`src/rtl/display_pkg.sv`:
```
// Shared types and limits for the hex display scheduler.
package display_pkg;

  typedef enum logic [1:0] {
    IDLE    = 2'd0,
    LOAD    = 2'd1,
    WAIT_DV = 2'd2,
    HOLD    = 2'd3
  } sched_state_e;

  // Largest value the six-digit display can show.
  localparam logic [19:0] MAX_DISPLAY = 20'd999999;

endpackage

```
`src/rtl/hex_display_scheduler_cycle_timer.sv`:
```
// cycle_timer: loadable down-counter; o_done is high while the count is zero.
// The scheduler reloads it on entry to each timed state.
module cycle_timer #(
  parameter int CNT_W = 16
) (
  input  logic             i_clk,
  input  logic             i_rst_n,
  input  logic             i_load,
  input  logic [CNT_W-1:0] i_load_val,
  output logic             o_done
);

  logic [CNT_W-1:0] r_cnt;

  // Load on request, otherwise count down and rest at zero.
  always_ff @(posedge i_clk or negedge i_rst_n) begin
    if (!i_rst_n) begin
      r_cnt <= '0;
    end else if (i_load) begin
      r_cnt <= i_load_val;
    end else if (r_cnt != '0) begin
      r_cnt <= r_cnt - 1'b1;
    end
  end

  assign o_done = (r_cnt == '0);

endmodule

```
`src/rtl/hex_display_scheduler.sv`:
```
// hex_display_scheduler: time-shares one BCD hex driver between N_CH channels.
// Latches the newest value per channel, loads the selected one (clamped to six
// digits) into the driver, waits for its ready pulse, then holds for a refresh.
module hex_display_scheduler
  import display_pkg::*;
#(
  parameter int N_CH           = 3,
  parameter int DATA_W         = 20,
  parameter int REFRESH_CYCLES = 500000,
  parameter int DWELL_REFRESH  = 8,
  parameter int TIMEOUT_CYCLES = 256,
  localparam int SEL_W         = (N_CH > 1) ? $clog2(N_CH) : 1
) (
  input  logic                   clk,
  input  logic                   reset_n,
  input  logic [N_CH*DATA_W-1:0] ch_data,
  input  logic [N_CH-1:0]        ch_valid,
  input  logic                   auto_cycle,
  input  logic [SEL_W-1:0]       manual_sel,
  output logic [DATA_W-1:0]      number_out,
  output logic                   update,
  input  logic                   driver_ready,
  output logic [SEL_W-1:0]       active_ch,
  output logic                   overflow,
  output logic                   conv_timeout
);

  localparam int MAX_CNT = (REFRESH_CYCLES > TIMEOUT_CYCLES) ? REFRESH_CYCLES : TIMEOUT_CYCLES;
  localparam int CNT_W   = $clog2(MAX_CNT + 1);
  localparam int DWELL_W = (DWELL_REFRESH > 1) ? $clog2(DWELL_REFRESH + 1) : 1;
  localparam int CMP_W   = (DATA_W > 20) ? DATA_W : 20;

  // True when the value cannot be shown in six decimal digits.
  function automatic logic over_limit(input logic [DATA_W-1:0] v);
    return CMP_W'(v) > CMP_W'(MAX_DISPLAY);
  endfunction

  // Saturate to the display maximum.
  function automatic logic [DATA_W-1:0] clamp_display(input logic [DATA_W-1:0] v);
    return over_limit(v) ? DATA_W'(CMP_W'(MAX_DISPLAY)) : v;
  endfunction

  sched_state_e       r_state;
  sched_state_e       w_next_state;
  logic               r_rel;
  logic [DATA_W-1:0]  r_hold [N_CH];
  logic [DATA_W-1:0]  r_number;
  logic               r_update;
  logic               r_overflow;
  logic               r_timeout;
  logic [SEL_W-1:0]   r_active_ch;
  logic [DWELL_W-1:0] r_dwell;
  logic               w_tmr_load;
  logic [CNT_W-1:0]   w_tmr_val;
  logic               w_tmr_done;
  logic               w_timeout_evt;
  logic               w_hold_exit;
  logic [DATA_W-1:0]  w_sel_val;

  assign w_sel_val = r_hold[r_active_ch];

  cycle_timer #(
    .CNT_W (CNT_W)
  ) u_timer (
    .i_clk      (clk),
    .i_rst_n    (reset_n),
    .i_load     (w_tmr_load),
    .i_load_val (w_tmr_val),
    .o_done     (w_tmr_done)
  );

  // Release stage: the FSM leaves IDLE one cycle after reset is released.
  always_ff @(posedge clk or negedge reset_n) begin
    if (!reset_n) r_rel <= 1'b0;
    else          r_rel <= 1'b1;
  end

  // State register.
  always_ff @(posedge clk or negedge reset_n) begin
    if (!reset_n) r_state <= IDLE;
    else          r_state <= w_next_state;
  end

  // Next state, timer reload and event strobes.
  always_comb begin
    w_next_state  = r_state;
    w_tmr_load    = 1'b0;
    w_tmr_val     = CNT_W'(REFRESH_CYCLES - 1);
    w_timeout_evt = 1'b0;
    w_hold_exit   = 1'b0;
    case (r_state)
      IDLE: begin
        if (r_rel) w_next_state = LOAD;
      end
      LOAD: begin
        w_next_state = WAIT_DV;
        w_tmr_load   = 1'b1;
        w_tmr_val    = CNT_W'(TIMEOUT_CYCLES - 1);
      end
      WAIT_DV: begin
        // A ready on the final timeout cycle still counts as success.
        if (driver_ready) begin
          w_next_state = HOLD;
          w_tmr_load   = 1'b1;
        end else if (w_tmr_done) begin
          w_next_state  = HOLD;
          w_tmr_load    = 1'b1;
          w_timeout_evt = 1'b1;
        end
      end
      HOLD: begin
        if (w_tmr_done) begin
          w_next_state = LOAD;
          w_hold_exit  = 1'b1;
        end
      end
      default: w_next_state = IDLE;
    endcase
  end

  // Per-channel capture, independent of the scheduler state.
  always_ff @(posedge clk or negedge reset_n) begin
    if (!reset_n) begin
      for (int k = 0; k < N_CH; k++) r_hold[k] <= '0;
    end else begin
      for (int k = 0; k < N_CH; k++) begin
        if (ch_valid[k]) r_hold[k] <= ch_data[k*DATA_W +: DATA_W];
      end
    end
  end

  // Driver load: value and overflow are taken from the pre-edge hold register.
  always_ff @(posedge clk or negedge reset_n) begin
    if (!reset_n) begin
      r_number   <= '0;
      r_update   <= 1'b0;
      r_overflow <= 1'b0;
    end else begin
      r_update <= (r_state == LOAD);
      if (r_state == LOAD) begin
        r_number   <= clamp_display(w_sel_val);
        r_overflow <= over_limit(w_sel_val);
      end
    end
  end

  // Sticky conversion-timeout flag.
  always_ff @(posedge clk or negedge reset_n) begin
    if (!reset_n)          r_timeout <= 1'b0;
    else if (w_timeout_evt) r_timeout <= 1'b1;
  end

  // Channel selection, applied only when a refresh period ends.
  always_ff @(posedge clk or negedge reset_n) begin
    if (!reset_n) begin
      r_active_ch <= '0;
      r_dwell     <= '0;
    end else if (w_hold_exit) begin
      if (auto_cycle) begin
        if (r_dwell == DWELL_W'(DWELL_REFRESH - 1)) begin
          r_dwell     <= '0;
          r_active_ch <= (r_active_ch == SEL_W'(N_CH - 1)) ? '0 : r_active_ch + 1'b1;
        end else begin
          r_dwell <= r_dwell + 1'b1;
        end
      end else begin
        r_dwell     <= '0;
        r_active_ch <= (int'(manual_sel) >= N_CH) ? '0 : manual_sel;
      end
    end
  end

  assign number_out   = r_number;
  assign update       = r_update;
  assign overflow     = r_overflow;
  assign conv_timeout = r_timeout;
  assign active_ch    = r_active_ch;

endmodule
```
`config.mk`:
```
export PLATFORM = ihp-sg13g2
export DESIGN_NAME = hex_display_scheduler
export DESIGN_NICKNAME = d
export VERILOG_FILES = /design/src/rtl/display_pkg.sv /design/src/rtl/hex_display_scheduler_cycle_timer.sv /design/src/rtl/hex_display_scheduler.sv
export SDC_FILE = /design/constraint.sdc
export NUM_CORES = 1
export LEC_CHECK = 0
export BUFFER_PORTS_ARGS = -buffer_cell sg13g2_buf_2
export CORE_MARGIN = 22
export CORE_UTILIZATION = 50
export CTS_CLUSTER_DIAMETER = 40
export DETAILED_ROUTE_END_ITERATION = 16
export PLACE_DENSITY = 0.76
export SLEW_MARGIN = 20
export SYNTH_ARGS = -nofsm -noshare
export SYNTH_HDL_FRONTEND = slang
export SYNTH_SLANG_ARGS = --single-unit
```
`constraint.sdc`:
```
create_clock -name clk -period 1.15 [get_ports clk]
set_input_delay 0.115 -clock clk [delete_from_list [all_inputs] [get_ports clk]]
set_output_delay 0.115 -clock clk [all_outputs]
set_load 0.02 [all_outputs]
```
==> reports/summary.md, run 1 <==
The utilization after layout is 67.70%, and the residual antenna-violating net count after detailed routing is 0. In the routed design, unresolved DRC markers number 0. The logs give 2 for the number of buffers on the longest clock path and 90.37% for the remaining max-slew budget at the tightest pin. TritonCTS created 17 clock buffers. The post-synthesis cell type with the largest combined area is sg13g2_dfrbpq_1. The global-route Metal3 utilization came out at 12.56%.

The worst setup path is of the reg2reg kind. At the later pin of the worst-skew pair, clock insertion delay measures 0.30 ns. Slowest stage cell on the critical path: sg13g2_dfrbpq_2. Kind of start point of the critical path: a flop. The detail-routed via count per cell came out at 6.045. The Metal2 usage is 20.97%.

Summed over all failing endpoints, the final setup total negative slack is -3.538 ns. In this run the power density over the cells is 818.4 mW/mm^2. Per-cell routed wire length: 27.77 um.

After global routing, the most crowded layer is Metal2. The via count of the first global-routing pass came out at 4,743. The die is 185.0 um wide. The run gives 0.009936 sq mm as the synthesized area. Worst slack after detailed placement: -0.1984 ns.

The run finished, with violations left. The first global-routing pass estimated 31,690 um of wire. The run gives 15,400 um as the detailed placement HPWL. The wire length after detailed routing came out at 20,830 um.

Routability-driven placement finished with a final weighted congestion of 0.5523. When the netlist entered floorplanning its net count stood at 556. The cell count after synthesis is 487, and the number of max-fanout violations in the final report is 1. The netlist uses 34 different library cells. Hold timing on the final database bottoms out at a slack of 0.01710 ns. For the antenna diode count, the log shows 0.

The tools report the number of standard cells in the layout, taps in and fillers out as 750. By area the synthesized netlist is led by sg13g2_dfrbpq_1, sg13g2_mux2_1, sg13g2_and2_1, sg13g2_o21ai_1, sg13g2_a221oi_1. The clock arrives with 0.009712 ns of skew. In this run the static leakage power is 524.8 nW. The core region is 0.01967 sq mm.

The count of TritonRoute iterations in the first routing pass came out at 4. The critical path required time was 1.33 ns. The area growth from synthesis to layout is 34.02%.

The minimum clock period after layout was 1.358 ns. The worst setup path is captured at a flop. The number of max-slew violations in the final report was 0; the mean area per synthesized cell was 20.40 sq um.

The tree is rooted in a sg13g2_buf_8. The count of final setup violators is 35. After clock tree synthesis, the clock-pin slew on the worst setup and hold paths is 0.03 ns.

Of the cells placed in the final design, the portion with a size suffix greater than 1 is 24.00%. In the global route stage, overall resource usage came out at 8.155%. Clock tree synthesis found a total of 111 sinks. Derived from the worst setup path, the maximum achievable clock frequency is 0.7361 GHz. The die covers 0.03421 sq mm. The worst setup margin is -0.2085 ns. The tightest min-delay check is of the in2reg type. The delay contributed by the slowest stage of the critical path was 0.22 ns; the arrival time at the worst endpoint was 1.54 ns. In the synthesized netlist the dominant register cell turns out to be sg13g2_dfrbpq_1.

The run gives 0 as the initial antenna violation count. The count of endpoints failing hold in the final timing report is 0, and the die height is 185.0 um. The actual transition at the worst max-transition pin came out at 0.2416 ns.

In the finished design, the share of the clock period the worst path needs comes to 118.1%. The total overflow left after global routing is 0. In this run, synthesis produced a sequential element count of 111. Max-cap violation count: 0. The checks that failed: fanout limit, setup timing.

After filler insertion, the fill cell instance count of the layout stands at 841. The number of warnings reported in the yosys synthesis log was 1. The number of input and output port buffers inserted is 93, and the number of instances in the placed design is 650. Setup repair after global routing could not meet its margin everywhere. The maximum fanout count along the critical path is 8. TritonCTS built the clock tree.

The logs give 37 for the placement row count and 54.73% for the sequential fraction of the synthesis area. Walking the worst path, the cells encountered are buf_8 > mux2_1 > a22oi_1 > nand4_1 > buf_4 > a221oi_1 > or3_1. Entering global routing, the biggest net connects 17 pins. The H-tree generated during clock tree synthesis spans 4 levels. For this block, the via count after detailed routing is 4,534. Tap insertion was completed with 0 tapcells. The initial utilization of the core area, before any placement, comes to 50.51%.

At the end of the flow, the number of nets in the layout was 808. VDD sags by at most 18,050 uV. Global routing consumed, on the Metal4 layer, 0.07985% of the routing resources. The first routing iteration left 321 violations.

94 I/O pins were placed. Area share of the leading cell type in the synthesized netlist: 54.73%.
## state kept, by name, indices dropped and copies added (netlist names)
| signal | cells |
|---|---|
| active_ch | 2 |
| r_rel | 1 |
| u_timer.r_cnt | 19 |
| conv_timeout | 1 |
| number_out | 20 |
| r_dwell | 4 |
| update | 1 |
| overflow | 1 |
| r_hold | 60 |
| r_state | 2 |
## cell families (layout without fill, tap and decap cells)
family                 after synthesis  in the layout  synth area share [%]
AND/OR/NAND/NOR                    145            145                 13.70
other                                1              1               0.07305
AO/OA/AOI/OAI                       89             89                 9.799
buffers and inverters               50            313                 5.260
flip-flops                         111            111                 54.73
multiplexers                        86             86                 15.71
XOR/XNOR                             5              5                0.7305
## stage by stage
stage / power, mW / cell area [sq um]
2_1_floorplan: 6.879 / 9968
3_3_place_gp: 7.329 / 11290
3_5_place_dp: 7.395 / 11290
4_1_cts: 10.85 / 12940
5_1_grt: 11.25 / 13320
6_report: 10.90 / 13320
## worst paths after layout
path | from | end | slack [ns] | cells after the start
worst max-delay path | active_ch[0]$_DFFE_PN0P_ | number_out[8]$_DFFE_PN0P_ | -0.21 | 7
worst min-delay path | ch_data[42] | r_hold[2]$_DFFE_PN0P_ | 0.02 | 2
worst max register to register | active_ch[0]$_DFFE_PN0P_ | number_out[8]$_DFFE_PN0P_ | -0.21 | 7
worst min register to register | r_rel$_DFF_PN0_ | r_state[0]$_DFFE_PN0P_ | 0.27 | 2
max in group asynchronous | reset_n | overflow$_DFFE_PN0P_ | 0.63 | 3
min in group asynchronous | reset_n | r_hold[10]$_DFFE_PN0P_ | 0.19 | 2
## cell usage after synthesis, types with 9 or more instances
cell,count
sg13g2_a21oi_1,11
sg13g2_buf_2,9
sg13g2_inv_1,10
sg13g2_nor2_1,20
sg13g2_nand2b_1,12
sg13g2_and2_1,33
sg13g2_mux2_1,86
sg13g2_a221oi_1,18
sg13g2_nand2_1,19
sg13g2_o21ai_1,30
sg13g2_buf_1,18
sg13g2_dfrbpq_1,111
sg13g2_nand3_1,10
sg13g2_nor3_1,14
sg13g2_a22oi_1,22
sg13g2_or3_1,9
## cells in the final DEF, fill, tap and decap left out, types with 11 or more instances in the layout
master | Yosys | final
sg13g2_a221oi_1 | 18 | 18
sg13g2_a22oi_1 | 22 | 22
sg13g2_and2_1 | 33 | 32
sg13g2_buf_1 | 18 | 99
sg13g2_buf_16 | 1 | 17
sg13g2_buf_2 | 9 | 117
sg13g2_dfrbpq_1 | 111 | 104
sg13g2_dlygate4sd3_1 | 0 | 52
sg13g2_inv_1 | 10 | 11
sg13g2_mux2_1 | 86 | 86
sg13g2_nand2_1 | 19 | 18
sg13g2_nand2b_1 | 12 | 12
sg13g2_nor2_1 | 20 | 18
sg13g2_o21ai_1 | 30 | 30
## per-layer routing
| metal | wire length, um | share of wire, % |
|---|---|---|
| Metal2 | 11260 | 54 |
| Metal3 | 8832 | 42 |
| Metal4 | 738 | 3.5 |
| Metal5 | 0 | 0 |
## layout make-up
| type | instances | area [sq um] | area share (%) |
|---|---|---|---|
| Clock inverter | 1 | 5.443 | 0.04088 |
| Clock buffer | 29 | 836.4 | 6.281 |
| Multi-Input combinational cell | 325 | 4061 | 30.49 |
| Inverter | 10 | 54.43 | 0.4088 |
| Sequential cell | 111 | 5450 | 40.93 |
| Timing Repair Buffer | 273 | 2901 | 21.79 |
| Tie cell | 1 | 7.258 | 0.05450 |
## worst max-delay path, delay by kind of cell, from the launching register on
family	cells	cell delay (ns)
AND/OR/NAND/NOR	2	0.32
flip-flops	1	0.22
buffers and inverters	2	0.25
AO/OA/AOI/OAI	2	0.28
multiplexers	1	0.18
## what timing repair did
| item | CTS | global route |
|---|---|---|
| resized for setup | 22 | 16 |
| hold buffers | 36 | 16 |
| pin swaps | 35 | 17 |
| hold endpoints to repair | 36 | 16 |
| setup endpoints to repair | 43 | 46 |
| gates cloned | 0 | 0 |
| setup buffers | 15 | 9 |
## where the power goes
group / internal [mW] / switching [mW] / total (mW)
combinational: 0.848 / 0.702 / 1.55
sequential: 5.81 / 0.208 / 6.02
clock: 2.20 / 1.12 / 3.33
total: 8.87 / 2.03 / 10.9
No activity file was read; power rests on OpenSTA's default activity.
==> inputs of run 2 (changes only) <==
==> constraint.sdc (replaced) <==
create_clock -name clk -period 1.2 [get_ports clk]
set_input_delay 0.18 -clock clk [delete_from_list [all_inputs] [get_ports clk]]
set_output_delay 0.18 -clock clk [all_outputs]
set_load 0.02 [all_outputs]
==> run 2 against run 1 <==
The flow still finishes with violations (fanout limit, setup timing). Fmax is 2.3% lower. Register-to-register slack better by 0.02 ns. Worst setup slack better by 0.018 ns. Combinational power is 6% lower. Sequential power is 4.0% lower. Routed wire length is 1.8% higher. Sequential cell count stayed put. Sequential share of layout area is 2.4 points higher.
==> reports/summary.md, run 2 (same netlist as run 1, synthesis figures left out) <==
The number of input and output port buffers inserted is 93 (unchanged), and the via count of the first global-routing pass is 4,639 (-2.2%). Floorplan die area: 0.03421 sq mm (unchanged). The leakage power summed over all cells was 548.7 nW (+4.6%); the flip-flop count of the largest register after layout was 60 (unchanged). The amount of wire on Metal4 after detailed routing was 1079 um (+46%). TritonCTS built the clock tree. For the remaining max-slew budget at the tightest pin, the log shows 90.53% (+0.16 points). The logs give 4 (unchanged) for the H-tree depth reported by CTS and 50.51% (unchanged) for the effective utilization at floorplan. The max-cap violation count was 0 (unchanged); the placement row count was 37 (unchanged). The internal reg-to-reg setup slack is -0.19 ns (+0.02 ns).

The count of final setup violators was 42 (+20%). The actual transition at the worst max-transition pin is 0.2375 ns (-0.004030 ns), and the die height is 185.0 um (unchanged). The total number of nets in the final design was 766 (-5.2%); the detailed placement HPWL was 15,870 um (+3.0%). The run finished, with violations left.

The arrival time at the worst endpoint came out at 1.57 ns (+0.03 ns). Wire length of the first global-routing pass: 31,440 um (-0.77%). The via count of the routed design came out at 4,507 (-0.60%). The register ranked first by flip-flop count is r_hold. The tools report the I/O pin count as 94 (unchanged). The checks that failed: fanout limit, setup timing.

The library cells used most frequently in the layout, excluding fill and tap cells, are sg13g2_buf_2, sg13g2_dfrbpq_1, sg13g2_buf_1. Power density over cell area: 829.0 mW/mm^2 (+1.3%). On the critical path, the stage with the largest delay is an instance of sg13g2_dfrbpq_2. Number of max-slew violations in the final report: 0 (unchanged).

For the number of buffers on the longest clock path, the log shows 2 (unchanged). The tools report the critical path launch point as active_ch[0]$_DFFE_PN0P_. The global routing stage identified its most utilized layer as Metal2.

The routed length on Metal2 came out at 11,180 um (-0.65%). The delay contributed by the slowest stage of the critical path came out at 0.22 ns (about the same). The logs give 4 (unchanged) for the count of TritonRoute iterations in the first routing pass and 270 (-16%) for the number of DRC markers in iteration 0. Setup repair after global routing could not meet its margin everywhere. For the count of endpoints failing hold in the final timing report, the log shows 0 (unchanged). The worst clock skew on the final layout is 0.008949 ns (-0.0007639 ns). The detail-routed via count per cell was 6.348 (+5.0%). The tools report the worst setup margin as -0.1906 ns (+0.01785 ns). Walking the worst path, the cells encountered are buf_8 > mux2_1 > a22oi_1 > nand4_1 > buf_4 > a221oi_1 > or3_1. For the worst slack after detailed placement, the log shows -0.1410 ns (+0.05740 ns). The launching point of the worst reg2reg path is active_ch[0]$_DFFE_PN0P_. The tools report the worst supply voltage drop on vdd as 14,310 uV (-21%).

The capture point of the worst reg-to-reg path is number_out[10]$_DFFE_PN0P_. The tap cell instance count was 0 (unchanged); the count of filler cells inserted in the layout was 926 (+10%). The logs give 0.7191 GHz (-2.3%) for the highest achievable clock rate and 17 (unchanged) for the number of buffers inserted during clock tree synthesis. The worst setup path is launched from a flop.

The run gives 0 (unchanged) as the residual antenna-violating net count after detailed routing. For the Metal2 usage, the log shows 20.51% (-0.47 points). Width of the chip: 185.0 um (unchanged). Classification of the worst setup path: reg2reg. The proportion of layout cells with a drive suffix above 1 came out at 27.04% (+3.0 points). Leaving out fill and tap cells, the most frequent cell in the layout is sg13g2_buf_2. The total track usage was 8.158% (about the same). The post-CTS clock slew at the launch and capture registers of the worst setup and hold paths is 0.03 ns (about the same), and the wire length after detailed routing is 21,200 um (+1.8%).

The tightest min-delay check is of the in2reg type. The tools report the global-route Metal3 utilization as 12.60% (+0.041 points). The per-cell routed wire length was 29.85 um (+7.5%); the Metal3 wire length was 8894 um (+0.70%). The fraction of the cycle the final worst path needs was 115.9% (-2.2 points). CTS placed an instance of sg13g2_buf_8 at the clock tree root. The critical path required time was 1.38 ns (+0.05 ns); the growth of design area from synthesis to finish was 26.62%. The Metal4 layer usage reported by global route is 0.5057% (+0.43 points), and the total negative slack for setup checks is -4.527 ns (-0.9887 ns). The depth of the worst register-to-register path is 7 (unchanged), and the number of clock sinks is 111 (unchanged). The weighted congestion reported at the end of routability-driven placement is 0.5508 (-0.27%). The critical path ends at number_out[10]$_DFFE_PN0P_. The clock latency reported for the late side of the worst-skew pair was 0.30 ns (about the same). For the sum of overflow across all layers after global routing, the log shows 0 (unchanged). For the initial antenna violation count, the log shows 0 (unchanged). The run gives 0.01967 sq mm (unchanged) as the core area.

The logs give 10.43 mW (-4.3%) for the total chip power and 0 (unchanged) for the residual DRC count. The run gives 1 (unchanged) as the number of max-fanout violations in the final report. The maximum fanout count along the critical path works out to 8 (unchanged). The minimum clock period after layout works out to 1.391 ns (+0.03216 ns).

Endpoint class of the critical path: a flop. The logs give 0 (unchanged) for the antenna diode count and 17 (unchanged) for the largest net degree at the start of global routing.
run 2: cell types whose count changed in the layout (fill, tap and decap cells not counted), sizes merged:
cell	delta
dlygate4sd3	-52
buf	+12
run 2: worst max-delay path: cells and delay by family (launching register included):
kind            cells  cell delay [ns]
compound gates      2             0.30
mux                 1             0.17
flops               1             0.22
buf+inv             2             0.24
simple gates        2             0.34
run 2: how the worst min path moves through the flow:
stage / start / to / slack, ns / depth (start not counted)
after floorplan: r_rel$_DFF_PN0_ / r_state[0]$_DFFE_PN0P_ / 0.25 / 2
after global placement: r_rel$_DFF_PN0_ / r_state[0]$_DFFE_PN0P_ / 0.26 / 2
after detailed placement: r_rel$_DFF_PN0_ / r_state[0]$_DFFE_PN0P_ / 0.27 / 2
after CTS: ch_data[22] / r_hold[22]$_DFFE_PN0P_ / 0.05 / 2
after global routing: ch_data[22] / r_hold[22]$_DFFE_PN0P_ / 0.03 / 2
final: ch_data[4] / r_hold[44]$_DFFE_PN0P_ / 0.07 / 2
run 2: layout make-up:
type                            count  area (sq um)  area share (%)
Clock buffer                       31         851.0           6.764
Timing Repair Buffer              231          2156           17.13
Tie cell                            1         7.258         0.05769
Multi-Input combinational cell    325          4057           32.25
Inverter                           10         54.43          0.4327
Clock inverter                      1         5.443         0.04327
Sequential cell                   111          5450           43.32
run 2: metrics by stage:
stage | cell area, sq um | cells | hold WS (ns) | utilization, %
2_1_floorplan | 9959 | 487 | 0.2527 | -
3_3_place_gp | 11260 | 647 | 0.2601 | 57.24
3_5_place_dp | 11260 | 647 | 0.2742 | 57.24
4_1_cts | 12280 | 692 | 0.04875 | 62.45
5_1_grt | 12580 | 710 | 0.03011 | 63.96
6_report | 12580 | 710 | 0.07075 | 63.96
run 2: repair_timing:
action / CTS / global route
hold buffers: 0 / 0
setup buffers: 13 / 22
gates resized for setup: 16 / 37
endpoints found under the setup margin: 43 / 48
pin swaps: 27 / 39
run 2: power breakdown:
part	switching, mW	total (mW)	internal [mW]
Combinational	0.708	1.45	0.740
Sequential	0.205	5.78	5.57
Clock	1.08	3.21	2.13
Total	1.99	10.4	8.44
run 2: routing by layer:
| layer | part of all wire [%] | vias to the layer above |
|---|---|---|
| Metal2 | 53 | 2070 |
| Metal4 | 5.1 | 2 |
| Metal1 | - | 2275 |
| Metal5 | 0.17 | - |
| Metal3 | 42 | 160 |
==> inputs of run 3 (changes only) <==
Settings changed: PLACE_DENSITY 0.76 to 0.73.
Clock period 1.2 ns to 1.35 ns, I/O delays scaled along.
==> run 3 against run 2 <==
The flow finishes with violations (fanout limit). First-iteration DRC count down 20%. Clock skew down 0.0050 ns. Critical endpoint is now number_out[2]$_DFFE_PN0P_. Combinational power down 28%. Total power down 15%. Register-to-register slack better by 0.19 ns. Critical path type unchanged. Largest power group unchanged.
==> reports/summary.md, run 3 (same netlist as run 1, synthesis figures left out) <==
The tools report the number of DRC markers in iteration 0 as 216 (-20%). The tools report the critical path required time as 1.51 ns (+0.13 ns). The startpoint identified for the worst hold timing path is ch_data[28]. The tools report the number of max-slew violations in the final report as 0 (unchanged).

The total chip power is 8.875 mW (-15%). The max-cap violation count was 0 (unchanged); the sum of overflow across all layers after global routing was 0 (unchanged). The remaining max-slew budget at the tightest pin was 90.48% (about the same); the tap cell instance count was 0 (unchanged). The die height was 185.0 um (unchanged); the largest net degree at the start of global routing was 17 (unchanged). Setup repair after global routing could not meet its margin everywhere. From synthesis to final layout, the design area changed by 19.69%.

Fraction of the cycle the final worst path needs: 99.89% (-16 points). For the I/O pin count, the log shows 94 (unchanged). The floorplan die area is 0.03421 sq mm (unchanged). r_hold holds more flip-flops than any other register.

The number of hold buffers added after cts was 0 (unchanged); the power density over cell area was 746.4 mW/mm^2 (-10%). The weighted congestion reported at the end of routability-driven placement came out at 0.5430 (-1.4%). The path category of the worst min-delay check was in2reg.

The number of buffers inserted during clock tree synthesis came out at 17 (unchanged). For the total number of nets in the final design, the log shows 716 (-6.5%). TritonCTS built the clock tree. STA classifies the critical path endpoint as a flop.

The top cell types in the final layout, fill and taps aside, are sg13g2_dfrbpq_1, sg13g2_buf_2, sg13g2_mux2_1. The leakage power summed over all cells is 577.1 nW (+5.2%), and the antenna diode count is 0 (unchanged). The worst setup path is launched from a flop. The via count of the routed design is 4,085 (-9.4%).

The classification of the worst setup path was reg2reg. The number of clock sinks came out at 111 (unchanged). For the residual DRC count, the log shows 0 (unchanged). In this run the critical register-to-register path is launched from active_ch[0]$_DFFE_PN0P_. For the residual antenna-violating net count after detailed routing, the log shows 0 (unchanged). The count of TritonRoute iterations in the first routing pass was 4 (unchanged); the width of the chip was 185.0 um (unchanged). The number of max-fanout violations in the final report was 1 (unchanged). For the worst supply voltage drop on vdd, the log shows 29,050 uV (+100%).

The run gives 4,212 (-9.2%) as the via count of the first global-routing pass. The run finished, with violations left. The per-cell routed wire length works out to 28.55 um (-4.3%).

The minimum clock period after layout was 1.349 ns (-0.04206 ns); the proportion of layout cells with a drive suffix above 1 was 22.76% (-4.3 points). Number of buffers on the longest clock path: 2 (unchanged). The number of input and output port buffers inserted was 93 (unchanged). Cell chosen for the clock root: sg13g2_buf_8. The initial antenna violation count came out at 0 (unchanged).

The highest achievable clock rate is 0.7415 GHz (+3.1%). For the wire length after detailed routing, the log shows 18,450 um (-13%). The core area was 0.01967 sq mm (unchanged). The detail-routed via count per cell was 6.324 (-0.38%). The placement row count is 37 (unchanged), and the maximum fanout count along the critical path is 8 (unchanged). The detailed placement HPWL was 14,530 um (-8.4%); the count of final setup violators was 0 (-100%).

The worst slack on hold paths is 0.09743 ns (+0.02668 ns). The clock latency reported for the late side of the worst-skew pair was 0.29 ns (about the same); the count of filler cells inserted in the layout was 967 (+4.4%). The commonest non-fill, non-tap cell in the layout is sg13g2_dfrbpq_1. The tools report the arrival time at the worst endpoint as 1.50 ns (-0.07 ns).

The actual transition at the worst max-transition pin works out to 0.2387 ns (+0.001188 ns). The post-CTS clock slew at the launch and capture registers of the worst setup and hold paths was 0.03 ns (about the same). The wire length of the first global-routing pass was 28,250 um (-10%); the total negative slack for setup checks was 0 ns (+4.527 ns). The total track usage is 7.332% (-0.83 points). Tracing the worst setup path back leads to its startpoint at active_ch[0]$_DFFE_PN0P_. The final reports fail on fanout limit. The effective utilization at floorplan is 50.51% (unchanged), and the flip-flop count of the largest register after layout is 60 (unchanged). The worst clock skew on the final layout is 0.003994 ns (-0.004955 ns), and the count of endpoints failing hold in the final timing report is 0 (unchanged). The tools report the H-tree depth reported by CTS as 4 (unchanged).
## run 3: changes by cell type in the layout (fill, tap and decap cells not counted), sizes merged
cell | previous run | this run
buf | 262 | 198
## run 3: final cells by class
cell class	count	area [sq um]	area share, %
clock buffer	17	749.3	6.301
sequential	111	5440	45.74
multi-input combinational	325	3986	33.52
tie	1	7.258	0.06103
timing repair buffer	181	1649	13.87
inverter	10	54.43	0.4577
clock inverter	1	5.443	0.04577
## run 3: worst max-delay path, stage by stage (launching register included)
cell,delay (ns)
sg13g2_dfrbpq_2,0.22
sg13g2_buf_8,0.10
sg13g2_mux2_1,0.19
sg13g2_a22oi_1,0.15
sg13g2_nand3_1,0.14
sg13g2_a22oi_1,0.20
sg13g2_buf_8,0.13
sg13g2_a221oi_1,0.07
## run 3: power by group
group / switching [mW] / internal [mW] / total (mW)
Sequential: 0.198 / 4.94 / 5.14
Combinational: 0.491 / 0.563 / 1.05
Clock: 0.908 / 1.77 / 2.68
## run 3: per-layer routing
metal   share of wire [%]  GRT usage [%]  vias to the layer above  wire length, um
Metal1                  -              -                     2139                -
Metal2                 51          17.91                     1865             9460
Metal3                 46          12.07                       81             8505
Metal4                2.6              0                        0              479
Metal5                  0              0                        -                0
## run 3: timing repair
| action | CTS | global route |
|---|---|---|
| pin swaps | 4 | 22 |
| setup endpoints to repair | 16 | 29 |
| setup buffers | 2 | 17 |
| gates resized for setup | 4 | 16 |
## run 3: per-stage QoR
stage | area [sq um] | worst slack, ns | utilization [%] | cells
final | 11890 | 0.001418 | 60.46 | 646
after global placement | 10910 | -0.0007102 | 55.47 | 609
after CTS | 11700 | 0.001117 | 59.51 | 630
after global routing | 11890 | -0.1040 | 60.46 | 646
after detailed placement | 10920 | -0.06400 | 55.50 | 610
after floorplan | 9945 | 0.006601 | - | 487
## run 3: final timing paths
path | endpoint | slack [ns] | depth (start not counted)
hold reg to reg | r_state[0]$_DFFE_PN0P_ | 0.27 | 2
hold / removal | r_hold[28]$_DFFE_PN0P_ | 0.1 | 2
setup reg to reg | number_out[2]$_DFFE_PN0P_ | 0.001 | 7
setup / recovery | number_out[2]$_DFFE_PN0P_ | 0.001 | 7
max in group asynchronous | number_out[6]$_DFFE_PN0P_ | 0.70 | 4
min in group asynchronous | r_hold[52]$_DFFE_PN0P_ | 0.18 | 1
